===== src/rtl/pointwise_ctrl_pkg.sv =====
`default_nettype none
// ==========================================================================
// pointwise_ctrl_pkg: shared types and constants for the affine controller
// Rev 1.0
// ==========================================================================
package pointwise_ctrl_pkg;

  localparam int CTRL_W_DEFAULT = 16;
  localparam int NDIM           = 3;

  typedef enum logic [1:0] {
    IDLE  = 2'd0,
    DELAY = 2'd1,
    RUN   = 2'd2,
    DONE  = 2'd3
  } ctrl_state_t;

  function automatic longint total_iters(input longint e0, input longint e1, input longint e2);
    return e0 * e1 * e2;
  endfunction

endpackage
`default_nettype wire


===== src/rtl/pointwise_loop_counter.sv =====
`default_nettype none
// ==========================================================================
// pointwise_loop_counter: one wrapping loop index with terminal-count flag
// Rev 1.0
// ==========================================================================
module pointwise_loop_counter
  import pointwise_ctrl_pkg::*;
#(
  parameter int CTRL_W = CTRL_W_DEFAULT
) (
  input  logic              clk,
  input  logic              rst_n,
  input  logic              clr,
  input  logic              inc,
  input  logic [CTRL_W:0]   extent,
  output logic [CTRL_W-1:0] idx,
  output logic              last
);

  // Extent carries one extra bit so that a full 2^CTRL_W range is expressible
  assign last = ({1'b0, idx} == (extent - 1'b1));

  always_ff @(posedge clk) begin
    if (!rst_n) begin
      idx <= '0;
    end else if (clr) begin
      idx <= '0;
    end else if (inc) begin
      idx <= last ? '0 : idx + 1'b1;
    end
  end

endmodule
`default_nettype wire


===== src/rtl/pointwise_affine_ctrl.sv =====
`default_nettype none
// ==========================================================================
// pointwise_affine_ctrl: 3-deep affine loop-nest write controller (wen/ctrl_vars)
// Rev 1.0
// ==========================================================================
module pointwise_affine_ctrl
  import pointwise_ctrl_pkg::*;
#(
  parameter int CTRL_W      = CTRL_W_DEFAULT,
  parameter int EXT0        = 1,
  parameter int EXT1        = 64,
  parameter int EXT2        = 64,
  parameter int II          = 1,
  parameter int START_DELAY = 0
) (
  input  logic              clk,
  input  logic              rst_n,
  input  logic              flush,
  input  logic              en,
  output logic              wen,
  output logic [CTRL_W-1:0] ctrl_vars [NDIM-1:0],
  output logic              done
);

  localparam int            DLY_W   = 16;
  localparam longint        MAX_EXT = longint'(1) << CTRL_W;
  localparam logic [DLY_W-1:0] SD_M1 = DLY_W'((START_DELAY > 0) ? START_DELAY - 1 : 0);
  localparam logic [7:0]    II_M1   = 8'(II - 1);

  if (EXT0 < 1 || longint'(EXT0) > MAX_EXT || EXT1 < 1 || longint'(EXT1) > MAX_EXT ||
      EXT2 < 1 || longint'(EXT2) > MAX_EXT || II < 1 || II > 255 ||
      START_DELAY < 0 || START_DELAY > 65535) begin : g_param_check
    $error("pointwise_affine_ctrl: parameter out of range");
  end

  ctrl_state_t       state, state_n;
  logic [DLY_W-1:0]  delay_cnt, delay_n;
  logic [7:0]        ii_cnt, ii_n;
  logic              wen_n, done_n, issue, last_iter;
  logic [CTRL_W-1:0] idx    [NDIM-1:0];
  logic [CTRL_W-1:0] vars_n [NDIM-1:0];
  logic              inc_v  [NDIM-1:0];
  logic              last_v [NDIM-1:0];

  assign issue     = (state == RUN) && en && !flush && (ii_cnt == '0);
  // Carry out of the outermost counter means every dimension is at its last value
  assign last_iter = inc_v[0] & last_v[0];

  for (genvar d = 0; d < NDIM; d++) begin : g_dim
    localparam int              E     = (d == 0) ? EXT0 : (d == 1) ? EXT1 : EXT2;
    localparam logic [CTRL_W:0] EXT_L = (CTRL_W + 1)'(E);

    if (d == NDIM - 1) begin : g_inner
      assign inc_v[d] = issue;
    end else begin : g_outer
      assign inc_v[d] = inc_v[d+1] & last_v[d+1];
    end

    pointwise_loop_counter #(.CTRL_W(CTRL_W)) u_cnt (
      .clk    (clk),
      .rst_n  (rst_n),
      .clr    (flush),
      .inc    (inc_v[d]),
      .extent (EXT_L),
      .idx    (idx[d]),
      .last   (last_v[d])
    );
  end

  always_comb begin
    state_n = state;
    delay_n = delay_cnt;
    ii_n    = ii_cnt;
    wen_n   = 1'b0;
    done_n  = done;
    vars_n  = ctrl_vars;
    if (flush) begin
      state_n = (START_DELAY == 0) ? RUN : DELAY;
      delay_n = '0;
      ii_n    = '0;
      done_n  = 1'b0;
    end else begin
      case (state)
        IDLE: done_n = 1'b0;
        DELAY: begin
          delay_n = delay_cnt + 1'b1;
          if (delay_cnt == SD_M1) state_n = RUN;
        end
        RUN: begin
          if (en) begin
            ii_n = (ii_cnt == II_M1) ? '0 : ii_cnt + 1'b1;
            if (issue) begin
              wen_n  = 1'b1;
              vars_n = idx;
              if (last_iter) state_n = DONE;
            end
          end
        end
        DONE: done_n = 1'b1;
        default: state_n = IDLE;
      endcase
    end
  end

  always_ff @(posedge clk) begin
    if (!rst_n) begin
      state     <= IDLE;
      delay_cnt <= '0;
      ii_cnt    <= '0;
      wen       <= 1'b0;
      done      <= 1'b0;
      ctrl_vars <= '{default: '0};
    end else begin
      state     <= state_n;
      delay_cnt <= delay_n;
      ii_cnt    <= ii_n;
      wen       <= wen_n;
      done      <= done_n;
      ctrl_vars <= vars_n;
    end
  end

endmodule
`default_nettype wire


===== config.mk =====
export PLATFORM = ihp-sg13g2
export DESIGN_NAME = pointwise_affine_ctrl
export DESIGN_NICKNAME = d
export VERILOG_FILES = /design/src/rtl/pointwise_ctrl_pkg.sv /design/src/rtl/pointwise_loop_counter.sv /design/src/rtl/pointwise_affine_ctrl.sv
export SDC_FILE = /design/constraint.sdc
export NUM_CORES = 1
export LEC_CHECK = 0
export BUFFER_PORTS_ARGS = -buffer_cell sg13g2_buf_2
export CORE_MARGIN = 17
export CORE_UTILIZATION = 43
export CTS_BUF_LIST = sg13g2_buf_8
export CTS_CLUSTER_DIAMETER = 40
export DETAILED_ROUTE_END_ITERATION = 10
export MAX_ROUTING_LAYER = Metal4
export PLACE_DENSITY_LB_ADDON = 0.12
export SLEW_MARGIN = 15
export SYNTH_ARGS = -nofsm -noshare
export SYNTH_HDL_FRONTEND = slang
export SYNTH_SLANG_ARGS = --single-unit

===== constraint.sdc =====
create_clock -name clk -period 3.4 [get_ports clk]
set_input_delay 0.34 -clock clk [delete_from_list [all_inputs] [get_ports clk]]
set_output_delay 0.34 -clock clk [all_outputs]
set_load 0.01 [all_outputs]

===== ihp-sg13g2_excerpts/config.mk =====
# Excerpt of ihp-sg13g2/config.mk
# The design's config.mk overrides what is set with ?=.
export DONT_USE_CELLS += \
sg13g2_lgcp_1 \
sg13g2_sighold \
sg13g2_slgcp_1 \
sg13g2_dfrbp_2
export IO_PLACER_V ?= Metal2
export IO_PLACER_H ?= Metal3
export CORE_MARGIN ?= 17.5
export PLACE_DENSITY ?= 0.65
export MIN_ROUTING_LAYER    ?= Metal2
export MAX_ROUTING_LAYER    ?= Metal5

===== ihp-sg13g2_excerpts/tech.lef =====
# Excerpt of ihp-sg13g2/lef/sg13g2_tech.lef
LAYER Metal2
  TYPE ROUTING ;
  DIRECTION VERTICAL ;
  PITCH 0.48 ;
  WIDTH 0.20 ;
END Metal2
LAYER Metal3
  TYPE ROUTING ;
  DIRECTION HORIZONTAL ;
  PITCH 0.42 ;
  WIDTH 0.20 ;
END Metal3
LAYER Metal4
  TYPE ROUTING ;
  DIRECTION VERTICAL ;
  PITCH 0.48 ;
  WIDTH 0.20 ;
END Metal4
LAYER Metal5
  TYPE ROUTING ;
  DIRECTION HORIZONTAL ;
  PITCH 0.42 ;
  WIDTH 0.20 ;
END Metal5
# Excerpt of ihp-sg13g2/lef/sg13g2_stdcell.lef
SITE CoreSite
  CLASS CORE ;
  SIZE 0.48 BY 3.78 ;
END CoreSite

===== ihp-sg13g2_excerpts/setRC.tcl =====
# Excerpt of ihp-sg13g2/setRC.tcl
# kohm/um and pF/um, for estimates until the routed wires are extracted.
set_layer_rc -layer Metal2 -resistance 2.53519E-03 -capacitance 1.69121E-04
set_layer_rc -layer Metal3 -resistance 1.54329E-03 -capacitance 1.82832E-04
set_layer_rc -layer Metal4 -resistance 6.31424E-04 -capacitance 1.66454E-04
set_layer_rc -layer Metal5 -resistance 6.84051E-04 -capacitance 8.57431E-05
set_wire_rc -signal -resistance 2.07259E-03 -capacitance 1.73072E-04
set_wire_rc -clock -resistance 2.48603E-03 -capacitance 1.44812E-04

===== ihp-sg13g2_excerpts/cells.lib =====
/* An excerpt, not the whole library; the values are those that the flow read. Cells: for some kinds
   of gate, the type with the most instances after synthesis of the first run. It also covers part
   of the worst setup path after layout of the first run. Delay tables are given for some arcs of
   that path, cut to the rows and columns near its slews and loads. Where several tables fit an
   arc's edges, the slowest sets its delay; tables that set no delay on this path are left out.
   Further tables are examples, with their first few index points only. Everything else is left out.
   */
/* ihp-sg13g2/lib/sg13g2_stdcell_typ_1p20V_25C.lib */
library (sg13g2_stdcell_typ_1p20V_25C) {
  delay_model : table_lookup;
  capacitive_load_unit (1,pf);
  leakage_power_unit : "1pW";
  time_unit : "1ns";
  voltage_unit : "1V";
  nom_temperature : 25;
  nom_voltage : 1.2;
  operating_conditions (sg13g2_stdcell_typ_1p20V_25C) {
    process : 1;
    temperature : 25;
    voltage : 1.2;
  }
  power_lut_template (POWER_7x7ds1) {
    variable_1 : input_transition_time;
    variable_2 : total_output_net_capacitance;
  }
  lu_table_template (TIMING_DELAY_7x7ds1) {
    variable_1 : input_net_transition;
    variable_2 : total_output_net_capacitance;
  }
  power_lut_template (passive_POWER_7x1ds1) {
    variable_1 : input_transition_time;
  }
  cell (sg13g2_buf_1) {
    area : 7.2576;
    pin (X) {
      direction : "output";
      function : "A";
      timing () {
        related_pin : "A";
        timing_sense : positive_unate;
        timing_type : combinational;
        cell_rise (TIMING_DELAY_7x7ds1) {
          index_1 ("0.0966, 0.174, 0.3294, 0.6408");
          index_2 ("0.001, 0.0234, 0.039");
          values ( \
            "0.0829743, 0.149228, 0.192875", \
            "0.103788, 0.170779, 0.214343", \
            "0.132908, 0.202704, 0.246186", \
            "0.172056, 0.249008, 0.292117" \
          );
        }
      }
    }
    pin (A) {
      direction : "input";
      capacitance : 0.00226339;
    }
  }
  cell (sg13g2_dfrbpq_1) {
    area : 48.9888;
    cell_leakage_power : 510.516;
    pin (Q) {
      direction : "output";
      function : "IQ";
      timing () {
        related_pin : "CLK";
        timing_sense : non_unate;
        timing_type : rising_edge;
        cell_fall (TIMING_DELAY_7x7ds1) {
          index_1 ("0.0186, 0.0966, 0.174");
          index_2 ("0.001, 0.0234");
          values ( \
            "0.154285, 0.209118", \
            "0.191894, 0.246853", \
            "0.217177, 0.272107" \
          );
        }
      }
    }
    pin (CLK) {
      direction : "input";
      capacitance : 0.00276968;
      internal_power () {
        rise_power (passive_POWER_7x1ds1) {
          index_1 ("0.0186, 0.0966");
          values ( \
            "0.0110468, 0.0106605" \
          );
        }
      }
    }
    pin (D) {
      direction : "input";
      capacitance : 0.00141962;
    }
    pin (RESET_B) {
      direction : "input";
      capacitance : 0.00508666;
    }
    ff (IQ,IQN) {
      clear : "RESET_B'";
      clocked_on : "CLK";
      next_state : "D";
    }
  }
  cell (sg13g2_nand2_1) {
    area : 7.2576;
    cell_leakage_power : 81.2456;
    pin (Y) {
      direction : "output";
      function : "!(A*B)";
      internal_power () {
        related_pin : "B";
        rise_power (POWER_7x7ds1) {
          index_1 ("0.0186, 0.0966, 0.174");
          index_2 ("0.001, 0.0234");
          values ( \
            "0.00191815, 0.00206323", \
            "0.00176814, 0.00192937", \
            "0.00188254, 0.00186873" \
          );
        }
      }
    }
    pin (A) {
      direction : "input";
      capacitance : 0.00288593;
    }
    pin (B) {
      direction : "input";
      capacitance : 0.00297812;
    }
  }
  cell (sg13g2_nand3b_1) {
    area : 12.7008;
    pin (Y) {
      direction : "output";
      function : "!(!A_N*B*C)";
      timing () {
        related_pin : "A_N";
        timing_sense : positive_unate;
        timing_type : combinational;
        cell_fall (TIMING_DELAY_7x7ds1) {
          index_1 ("0.0186, 0.0966");
          index_2 ("0.0234, 0.039");
          values ( \
            "0.214057, 0.307378", \
            "0.245637, 0.339225" \
          );
        }
      }
    }
    pin (A_N) {
      direction : "input";
      capacitance : 0.00222256;
    }
    pin (B) {
      direction : "input";
      capacitance : 0.00297309;
    }
    pin (C) {
      direction : "input";
      capacitance : 0.00298984;
    }
  }
  cell (sg13g2_nand4_1) {
    area : 10.8864;
    pin (Y) {
      direction : "output";
      function : "!(A*B*C*D)";
      timing () {
        related_pin : "C";
        timing_sense : negative_unate;
        timing_type : combinational;
        cell_fall (TIMING_DELAY_7x7ds1) {
          index_1 ("0.0186, 0.0966, 0.174, 0.3294");
          index_2 ("0.001, 0.0234");
          values ( \
            "0.0791897, 0.257114", \
            "0.10484, 0.287102", \
            "0.122763, 0.31317", \
            "0.149237, 0.359991" \
          );
        }
      }
    }
    pin (A) {
      direction : "input";
      capacitance : 0.00287103;
    }
    pin (B) {
      direction : "input";
      capacitance : 0.00301034;
    }
    pin (C) {
      direction : "input";
      capacitance : 0.00302907;
    }
    pin (D) {
      direction : "input";
      capacitance : 0.00299934;
    }
  }
  cell (sg13g2_nor2_1) {
    area : 7.2576;
    cell_leakage_power : 82.9235;
    pin (Y) {
      direction : "output";
      function : "!(A+B)";
      timing () {
        related_pin : "B";
        timing_sense : negative_unate;
        timing_type : combinational;
        cell_rise (TIMING_DELAY_7x7ds1) {
          index_1 ("0.0186, 0.0966");
          index_2 ("0.001, 0.0234");
          values ( \
            "0.0354437, 0.167884", \
            "0.0583183, 0.203188" \
          );
        }
      }
    }
    pin (A) {
      direction : "input";
      capacitance : 0.00304068;
    }
    pin (B) {
      direction : "input";
      capacitance : 0.00291906;
    }
  }
  cell (sg13g2_nor4_1) {
    area : 10.8864;
    pin (Y) {
      direction : "output";
      function : "!(A+B+C+D)";
      timing () {
        related_pin : "B";
        timing_sense : negative_unate;
        timing_type : combinational;
        cell_rise (TIMING_DELAY_7x7ds1) {
          index_1 ("0.0966, 0.174, 0.3294");
          index_2 ("0.0234, 0.039");
          values ( \
            "0.404107, 0.587948", \
            "0.425111, 0.609337", \
            "0.465207, 0.650311" \
          );
        }
      }
    }
    pin (A) {
      direction : "input";
      capacitance : 0.00298675;
    }
    pin (B) {
      direction : "input";
      capacitance : 0.003003;
    }
    pin (C) {
      direction : "input";
      capacitance : 0.00297233;
    }
    pin (D) {
      direction : "input";
      capacitance : 0.00283259;
    }
  }
  cell (sg13g2_xor2_1) {
    area : 14.5152;
    pin (X) {
      direction : "output";
      function : "(A^B)";
      timing () {
        related_pin : "B";
        timing_sense : positive_unate;
        timing_type : combinational;
        when : "!A";
        cell_fall (TIMING_DELAY_7x7ds1) {
          index_1 ("0.0966, 0.174");
          index_2 ("0.001, 0.0234");
          values ( \
            "0.112178, 0.174534", \
            "0.133433, 0.197358" \
          );
        }
      }
    }
    pin (A) {
      direction : "input";
      capacitance : 0.00574527;
    }
    pin (B) {
      direction : "input";
      capacitance : 0.00513561;
    }
  }
}

# Word-level counts from Yosys, hierarchy flattened
# Index checks and enable logic that the tools add are counted.
[word_totals]
wordCells = 66
in_bits = 4
output_inout_bits = 50
regBits = 124
[op_classes]
n_mux = 12
addsub = 5
eq_ne = 13
reduce_logical = 17
bitwise_logic = 7
[op_table]
columns = ["operator", "count"]
rows = [
  ["$add A16 B1 Y16 const B", 4],
  ["$mux W16", 3],
  ["$eq A16 B6 Y1 const B", 2],
  ["$logic_not A17 Y1", 1],
  ["$logic_not A16 Y1", 1],
  ["$mux W2", 5],
  ["$reduce_and A5 Y1", 2],
  ["$ne A3 B3 Y1 const B", 3],
  ["$add A8 B1 Y8 const B", 1],
  ["$logic_not A8 Y1", 1],
  ["$mux W8", 1],
  ["$ne A2 B2 Y1 const B", 3],
  ["$eq A2 B2 Y1 const B", 2],
  ["$not A1 Y1", 4],
  ["$pmux W2 S2", 1],
  ["$reduce_and A4 Y1", 1],
  ["$reduce_bool A2 Y1", 2],
  ["$reduce_or A4 Y1", 1],
  ["$and A1 B1 Y1", 3],
  ["$logic_and A1 B1 Y1", 3],
  ["$ne A3 B2 Y1 const B", 1],
  ["$reduce_bool A3 Y1", 1],
  ["$eq A2 B1 Y1 const B", 1],
  ["$logic_not A2 Y1", 1],
  ["6 further kinds", 6],
]

# Depth between registers and ports, before layout
# Gate-level depths: netlist of the first run.
[logic_depth]
ltp_word = 12
depth_mapped = 8
depth_no_buf = 5

# By module
# From an unflattened synthesis of the first run, not the netlist that was laid out.
[unflattened]
hier_cells = 831
hier_area_um2 = 14250.0
[modules_own_cells]
columns = ["module", "n_inst", "cells_per_inst", "area_per_inst_um2", "seq_area_each_um2"]
rows = [
  ["pointwise_loop_counter", 3, 172, 2541.9, 783.8],
  ["pointwise_affine_ctrl", 1, 315, 6624.4, 3723.1],
]

# Least setup slack after synthesis of the first run
# No wires, ideal clock.
[synth_path]
path_kind = "input to register"
startpoint = "in en"
endpoint = "reg g_dim[1].u_cnt.idx[5]"
setup_time_ns = 0.126
arrival_time_ns = 1.314
slack_ns = 1.960
cell_stages = 7
cell_sequence = "nand3b_1 -> buf_2 -> or4_1 -> buf_4 -> nor4_2 -> nand4_1 -> a21oi_1"
[synth_between]
elab_chain_len = 4
[synth_lines]
columns = ["item", "line", "source"]
rows = [
  ["start, declared", "pointwise_affine_ctrl.sv:19", "input logic en,"],
  ["$logic_and A1 B1 Y1 (3 in series)", "pointwise_affine_ctrl.sv:45", "assign issue = (state == RUN) && en && !flush && (ii_cnt == '0);"],
  ["$and A1 B1 Y1", "pointwise_affine_ctrl.sv:56", "assign inc_v[d] = inc_v[d+1] & last_v[d+1];"],
  ["end signal, assigned", "pointwise_loop_counter.sv:29", "idx <= last ? '0 : idx + 1'b1;"],
  ["end, declared", "pointwise_loop_counter.sv:16", "output logic [CTRL_W-1:0] idx,"],
]
# No other way between the ends.
# A chain may end at the register's enable or synchronous reset.

# Worst setup path after layout of the first run
[layout_path]
startpoint = "reg state[0]"
endpoint = "reg g_dim[2].u_cnt.idx[5]"
[layout_between]
elab_chain_len = 4
[layout_lines]
columns = ["item", "line", "source"]
rows = [
  ["start, declared", "pointwise_affine_ctrl.sv:36", "ctrl_state_t state, state_n;"],
  ["start signal, assigned", "pointwise_affine_ctrl.sv:114", "state <= state_n;"],
  ["$eq A2 B2 Y1", "pointwise_affine_ctrl.sv:45", ""],
  ["$logic_and A1 B1 Y1 (3 in series)", "pointwise_affine_ctrl.sv:45", ""],
  ["end signal, assigned", "pointwise_loop_counter.sv:29", ""],
  ["end, declared", "pointwise_loop_counter.sv:16", ""],
]
# No other way between the ends.

# Use of the excerpt's cells after synthesis of the first run
[synth_cell_usage]
columns = ["cell_type", "count", "area_um2"]
rows = [
  ["dfrbpq_1", 124, 6074.6],
  ["nand2_1", 119, 863.7],
  ["nor2_1", 70, 508.0],
  ["buf_1", 34, 246.8],
  ["xor2_1", 24, 348.4],
  ["nor4_1", 20, 217.7],
  ["nand4_1", 16, 174.2],
  ["nand3b_1", 8, 101.6],
  ["other types (20)", 242, 2469.4],
  ["total", 657, 11004.3],
]

# Cell delays on the worst setup path of the routed design of the first run
# Loads are pin plus wire capacitance. Wire resistance can move a delay away from a plain table lookup.
[layout_launch]
path_kind = "register to register"
launch_clk_at_ns = 0.3004
[layout_path_arcs]
columns = ["cell_type", "arc", "edges", "wire_delay_in_ns", "in_slew_ns", "output_load_pF", "arc_delay_ns", "out_arrival_ns"]
rows = [
  ["dfrbpq_1", "CLK->Q", "rise->fall", 0.0000, 0.0254, 0.0217, 0.2079, 0.5083],
  ["nand3b_1", "A_N->Y", "fall->fall", 0.0004, 0.0742, 0.0334, 0.2963, 0.8050],
  ["nor4_1", "B->Y", "fall->rise", 0.0006, 0.2924, 0.0336, 0.5768, 1.3825],
  ["buf_1", "A->X", "rise->rise", 0.0001, 0.6018, 0.0349, 0.2747, 1.6573],
  ["buf_1", "A->X", "rise->rise", 0.0005, 0.1505, 0.0263, 0.1721, 1.8299],
  ["nand4_1", "C->Y", "rise->fall", 0.0003, 0.1137, 0.0078, 0.1651, 1.9953],
  ["xor2_1", "B->X", "fall->fall", 0.0001, 0.1274, 0.0052, 0.1324, 2.1278],
  ["nor2_1", "B->Y", "fall->rise", 0.0000, 0.0673, 0.0025, 0.0590, 2.1868],
]
[layout_capture]
arrival_time_ns = 2.1868
t_required_ns = 3.5787
slack_ns = 1.3919

==> results of run 1 <==
cell usage after synthesis, types with 10 or more instances:
| cell | instances | area share (%) |
|---|---|---|
| buf_1 | 34 | 2.2 |
| nor4_1 | 20 | 2.0 |
| xor2_1 | 24 | 3.2 |
| xnor2_1 | 14 | 1.8 |
| buf_2 | 10 | 0.82 |
| a21oi_1 | 69 | 5.7 |
| mux2_1 | 14 | 2.3 |
| o21ai_1 | 19 | 1.6 |
| nand4_1 | 16 | 1.6 |
| nor2_1 | 70 | 4.6 |
| dfrbpq_1 | 124 | 55 |
| nand2_1 | 119 | 7.8 |
| and2_1 | 19 | 1.6 |
| nor3_1 | 14 | 1.2 |
| inv_1 | 22 | 1.1 |
| nand3_1 | 27 | 2.2 |
flip-flops by register name, summed over array words and instances, names as in the netlist:
signal,flops
delay_cnt,16
done,1
state,2
ctrl_vars,48
wen,1
ii_cnt,8
g_dim.u_cnt.idx,48
power breakdown:
group / switching, W / internal (W)
sequential: 0.000000823 / 0.00198
clock: 0.000495 / 0.00105
combinational: 0.0000437 / 0.00000908
total: 0.000540 / 0.00304
final cells by class:
class	instances	area, sq um	area share (%)
clock buffers	49	1160	8.55
clock inverters	4	21.8	0.161
inverters	22	120	0.886
multi-input cells	465	4450	32.9
flip-flops and latches	124	6070	44.9
tie cells	124	900	6.66
repair buffers	96	793	5.87
routing by layer:
layer	part of all wire, %	track usage [%]	wire length [um]	up-vias
Metal1	-	-	-	2646
Metal3	44	11.0	8250	42
Metal4	0.89	0.0593	165	0
Metal5	0	-	0	-
Metal2	55	16.8	10200	2109
cell families after synthesis:
logic type,Yosys count
simple gates,322
flops,124
xor+xnor,38
compound gates,91
buf+inv,67
other cells,1
mux,14
final timing paths:
| check | from | end | slack, ns |
|---|---|---|---|
| setup reg to reg | state[0] | g_dim[2].u_cnt.idx[5] | 1.39 |
| hold / removal | rst_n | state[1] | 0.21 |
| hold reg to reg | ctrl_vars[30] | ctrl_vars[30] | 0.29 |
| setup / recovery | state[0] | g_dim[2].u_cnt.idx[5] | 1.39 |
metrics by stage:
step / setup slack, ns / cell area (sq um) / hold slack (ns) / cells / power, W
2_1_floorplan: 1.96 / 11900 / 0.290 / 780 / 0.00203
3_3_place_gp: 1.34 / 12300 / 0.286 / 831 / 0.00205
3_5_place_dp: 1.26 / 12300 / 0.289 / 831 / 0.00205
4_1_cts: 1.40 / 13500 / 0.196 / 884 / 0.00360
5_1_grt: 1.20 / 13500 / 0.193 / 884 / 0.00368
6_report: 1.39 / 13500 / 0.213 / 884 / 0.00358
worst reg2reg max path: cells and delay by family (launching register included):
family	cells	stage delay [ns]
xor+xnor	1	0.13
buf+inv	2	0.44
flops	1	0.21
simple gates	4	1.11
==> impl_results.md, run 1 <==
- Vias in the first global route: 5021
- Synth Flop Type: dfrbpq_1
- Ys Warns: 1
- TritonCTS clock tree: built
- Initial core utilization: ~45%
- Worst Skew: 0.00932 ns
- FP Rows: 41
- Vias per cell: 5.43
- Mux share of post-synthesis cell area: under 10%
- Initial antenna violation count: 0
- Max-cap viol count: 0
- Post-synthesis simple-gate area fraction: 25.5%
- Worst Path Required: 3.58 ns
- Via count: between 4000 and 5000
- Largest family of logic cells by synthesized area: simple AND/OR/NAND/NOR gates
- H-Tree Depth: 5
- Detail Route Antenna Nets: 0
- Die Area: 37600 sq um
- Max-fanout violation count: 1
- Reg clk slew, reported paths: 0.03 ns
- Startpoint class of the critical path: flip-flop
- Final-report hold violation count: 0
- Xor and xnor fraction of the mapped netlist area: between 5 and 6%
- Clock sinks: 124
- Commonest cells after routing, fill and taps aside: dfrbpq_1, tiehi, nand2_1, nor2_1, a21oi_1
- Setup bufs post-CTS: 0
- Final period utilization: 59.1%
- FMAX: 498 MHz
- Total track usage: 9.41%
- Post-DP HPWL: around 14000 um
- Synthesized flop and latch total: 124
- Peak supply drop: 38000 uV
- CTS Buffer Depth: 3
- Worst skew pair latency: 0.30 ns
- Pre-Repair DR Iteration Count: 4
- Yosys cell types: 28
- Share of cells above drive strength 1: around an eighth
- Buf+Inv Stages, Crit Path: 2
- # Taps: 0
- Core Util, Final: 54.7%
- Crit path top cell by count: buf_1
- Drt drc: 0
- Pwr/cell area: 265 nW/um^2
- Die Y: 194 um
- Status: complete, but fails checks
- Relative slew slack: 76.0%
- Avg Synthesized Cell Area: 16.7 sq um
- Setup TNS: 0 ns
- DRT iter0 DRCs: 177
- Die X: ~190 um
- Detailed Route WL: 18600 um
- FILL cells: approximately 1400
- Synth Cell Area: 11000 sq um
- GR Overflow Total: 0
- Post-cts hold buffer count: 0
- RSZ-0062 raised after global routing: false
- Worst setup path category: reg -> reg
- I/O Buffers: 53
- Root Buffer: buf_8
- Arrival time at the worst endpoint: between 2 and 2.5 ns
- Reg2Reg Depth: 7
- WL/cell: 21.1 um
- Core area: approximately 25000 sq um
- Worst Hold Path Cells: 2
- Worst hold-check path type: in -> reg
- CP cell instances: nand3b_1 > nor4_1 > buf_1 > buf_1 > nand4_1 > xor2_1 > nor2_1
- P_leak: 754 nW
- Global-route wire length before repair: ~30000 um
- Largest net degree at the start of global routing: 17
- Fin. max-slew vios: 0
- CP delay by family, top: simple AND/OR/NAND/NOR gates
- Violated checks: max-fanout violations
- Max stage delay on crit path: between 0.5 and 0.6 ns
- Seq/Total Area, Yosys: between 50% and 60%
- Slowest stage cell on the critical path: nor4_1
- Inserted Diodes: 0
- P&R area growth vs syn: 22.8%
- Minimum clock period after layout: 2.01 ns
- Post-CTS Resized: 0
- Slew of the pin with the lowest slew margin: 0.602 ns
- Crit-path max FO: 8
- Final Wtd Congestion: 0.596
- Num CTS Buffers: 49
- NumNets Final: between 800 and 900
- Cell depth of the worst setup path: 7
- Post-synthesis compound-gate area fraction: 7.60%
- Syn Inst Count: around 660
- Crit. End Element: flip-flop
- Final setup vio count: 0
- Top-Level Pins: 54
Power figures use the tool's default switching activity.
==> inputs of run 2 (changes only) <==
==> constraint.sdc (replaced) <==
create_clock -name clk -period 1.6 [get_ports clk]
set_input_delay 0.16 -clock clk [delete_from_list [all_inputs] [get_ports clk]]
set_output_delay 0.16 -clock clk [all_outputs]
set_load 0.01 [all_outputs]
==> run 2 against run 1 <==
Compared with the run above: the run still ends with max-fanout violations unresolved; sequential share of layout area shrank 1.1 points; utilization rose by 1.4 points; global-route usage rose by 0.50 points; sequential power grew 110%; sequential cell count did not move; cell area rose by 2.6%; final cell count rose by 4.1%; register-to-register slack lost 1.3 ns; non-clock buffer count rose by 36; fmax up 37%; first-iteration DRC count is 12% higher; via count is 1.6% higher; critical endpoint is now g_dim[0].u_cnt.idx[15].
==> impl_results.md, run 2 (same netlist as run 1, synthesis figures left out) <==
- Status: complete, but fails checks
- Violated checks: max-fanout violations
- FP Rows: 41 (unchanged)
- Worst Hold Path Cells: 4 (+2)
- Reg2Reg Depth: 5 (-2)
- Post-Place Worst Slack: -0.0539 ns (-1.32 ns)
- Initial core utilization: 44.6% (unchanged)
- Root Buffer: buf_8
- DRT iter0 DRCs: 199 (+12%)
- Worst Hold Launch: flush
- Detail Route Antenna Nets: 0 (unchanged)
- Die Y: 194 um (unchanged)
- Peak supply drop: 8230 uV (-78%)
- Drt drc: 0 (unchanged)
- Inserted Diodes: 0 (unchanged)
- Reg-to-Reg Start: g_dim[0].u_cnt.idx[1]
- Minimum clock period after layout: 1.47 ns (-0.541 ns)
- Switching Share: 14.7% (-0.33 points)
- Comb pwr share: 1.6% (about the same)
- Final setup vio count: 0 (unchanged)
- Fin. max-slew vios: 0 (unchanged)
- Reg2reg end: g_dim[0].u_cnt.idx[15]
- Final period utilization: 91.7% (+33 points)
- Worst skew pair latency: 0.31 ns (about the same)
- Post-DP HPWL: 14500 um (+4.3%)
- Largest registers: ctrl_vars (48), g_dim.u_cnt.idx (48), delay_cnt (16)
- Final-report hold violation count: 0 (unchanged)
- Crit-path max FO: 6 (-2)
- Max stage delay on crit path: 0.25 ns (-0.33 ns)
- Finished Layout Cells: 920 (+4.1%)
- CP cell instances: nand3_1 > nor3_1 > nand3_1 > nor4_1 > mux2_1
- NumNets Final: 922 (+4.1%)
- Clock power share: 43.0% (-0.3 points)
- Worst setup path category: reg -> reg
- Slowest stage cell on the critical path: dfrbpq_1
- Initial antenna violation count: 0 (unchanged)
- H-Tree Depth: 5 (unchanged)
- Worst Path Required: 1.79 ns (-1.79 ns)
- Crit path top cell by count: nand3_1
- Commonest cells after routing, fill and taps aside: dfrbpq_1, tiehi, nand2_1, nor2_1, a21oi_1
- Clock sinks: 124 (unchanged)
- Num CTS Buffers: 49 (unchanged)
- Relative slew slack: 86.9% (+11 points)
- Detailed Route WL: 19100 um (+2.5%)
- GR Overflow Total: 0 (unchanged)
- CP delay by family, top: simple AND/OR/NAND/NOR gates
- WL/cell: 20.8 um (-1.5%)
- Dpl cells: 860 (+3.5%)
- Share of cells above drive strength 1: 13.3% (+1.3 points)
- Top-Level Pins: 54 (unchanged)
- Hold endpoint: state[1]
- Die X: 194 um (unchanged)
- Crit. End Element: flip-flop
- I/O Buffers: 53 (unchanged)
- Reg2Reg Setup Slack: 0.13 ns (-1.26 ns)
- Max-cap viol count: 0 (unchanged)
- Core area: 24700 sq um (unchanged)
- TritonCTS clock tree: built
- Cell Int Power: 0.00647 W (+110%)
- Slew of the pin with the lowest slew margin: 0.327 ns (-0.274 ns)
- P&R area growth vs syn: 26.0%
- Worst Skew: 0.00783 ns (-0.00148 ns)
- CTS Buffer Depth: 3 (unchanged)
- # Taps: 0 (unchanged)
- Reg clk slew, reported paths: 0.02 ns (about the same)
- Pre-Repair DR Iteration Count: 4 (unchanged)
- Buf+Inv Stages, Crit Path: 0 (-2)
- Worst Slack Setup Final: 0.133 ns (-1.26 ns)
- Arrival time at the worst endpoint: 1.65 ns (-0.54 ns)
- Vias in the first global route: 5230 (+4.2%)
- Largest net degree at the start of global routing: 17 (unchanged)
- Worst hold-check path type: in -> reg
- Max-fanout violation count: 1 (unchanged)
- Vias per cell: 5.30 (-2.4%)
- Psw: 0.00112 W (+110%)
- P_leak: 737 nW (-2.4%)
- Global-route wire length before repair: 31600 um (+4.5%)
- Sequential share of power: 55.4% (+0.2 points)
- Final Wtd Congestion: 0.602 (+0.96%)
- Via count: 4874 (+1.6%)
- Die Area: 37600 sq um (unchanged)
- FMAX: 682 MHz (+37%)
- Total track usage: 9.91% (+0.50 points)
- Pwr/cell area: 548 nW/um^2 (+110%)
- Startpoint class of the critical path: flip-flop
## run 2: cell types whose count changed in the layout (fill, tap and decap cells not counted), sizes merged
cell / before / now
buf: 145 / 180
dlygate4sd3: 0 / 1
## run 2: layout make-up
type | count | area [sq um]
clock inverter | 4 | 21.8
inverter | 22 | 120
fill | 1405 | 10800
clock buffer | 49 | 1160
timing repair buffer | 132 | 1120
tie | 124 | 900
sequential | 124 | 6070
multi-input combinational | 465 | 4470
## run 2: worst max path at each step
| stage | startpoint | endpoint | depth (start not counted) |
|---|---|---|---|
| global placement | ii_cnt[3] | g_dim[0].u_cnt.idx[7] | 6 |
| detailed placement | ii_cnt[3] | g_dim[0].u_cnt.idx[5] | 6 |
| finish | g_dim[0].u_cnt.idx[1] | g_dim[0].u_cnt.idx[15] | 5 |
| CTS | ii_cnt[2] | g_dim[0].u_cnt.idx[5] | 7 |
| global route | state[0] | g_dim[1].u_cnt.idx[2] | 9 |
| floorplan | ii_cnt[3] | g_dim[0].u_cnt.idx[8] | 7 |
## run 2: power groups by stage
| stage | combinational, W | clock (W) | sequential (W) |
|---|---|---|---|
| final | 0.000121 | 0.00326 | 0.00421 |
| after global routing | 0.000143 | 0.00348 | 0.00420 |
| after CTS | 0.000116 | 0.00331 | 0.00421 |
| after detailed placement | 0.000115 | 0 | 0.00424 |
| after global placement | 0.000114 | 0 | 0.00424 |
| after floorplan | 0.0000817 | 0 | 0.00424 |
## run 2: through the flow
| stage | hold WS (ns) | utilization [%] | cell area (sq um) | TNS (ns) | total power, W |
|---|---|---|---|---|---|
| final | 0.201 | 56.1 | 13900 | 0 | 0.00759 |
| after CTS | 0.00992 | 55.8 | 13800 | 0 | 0.00763 |
| after detailed placement | 0.291 | 50.9 | 12600 | -0.396 | 0.00435 |
| after floorplan | 0.247 | - | 11900 | 0 | 0.00432 |
| after global placement | 0.285 | 50.9 | 12600 | 0 | 0.00435 |
| after global routing | 0.182 | 56.1 | 13900 | -0.0106 | 0.00783 |
## run 2: worst reg2reg max path: cells and delay by family, from the launching register on
family,cells,stage delay [ns]
flip-flops,1,0.25
AND/OR/NAND/NOR,4,0.92
multiplexers,1,0.19
## run 2: repair_timing
| item | 4_1_cts | 5_1_grt |
|---|---|---|
| hold buffers | 0 | 1 |
| setup buffers | 1 | 5 |
| endpoints found under the setup margin | 14 | 39 |
| gates resized for setup | 0 | 5 |
| pin swaps | 1 | 3 |
| cloned | 0 | 0 |
| endpoints found under the hold margin | 0 | 1 |
## run 2: routing by layer
metal   global-route usage [%]  vias to the layer above  share of wire (%)  wire, um
Metal5                       -                        -                  0         0
Metal4                       0                        0                1.2       227
Metal3                    11.3                       51                 43      8290
Metal1                       -                     2725                  -         -
Metal2                    18.1                     2098                 55     10600
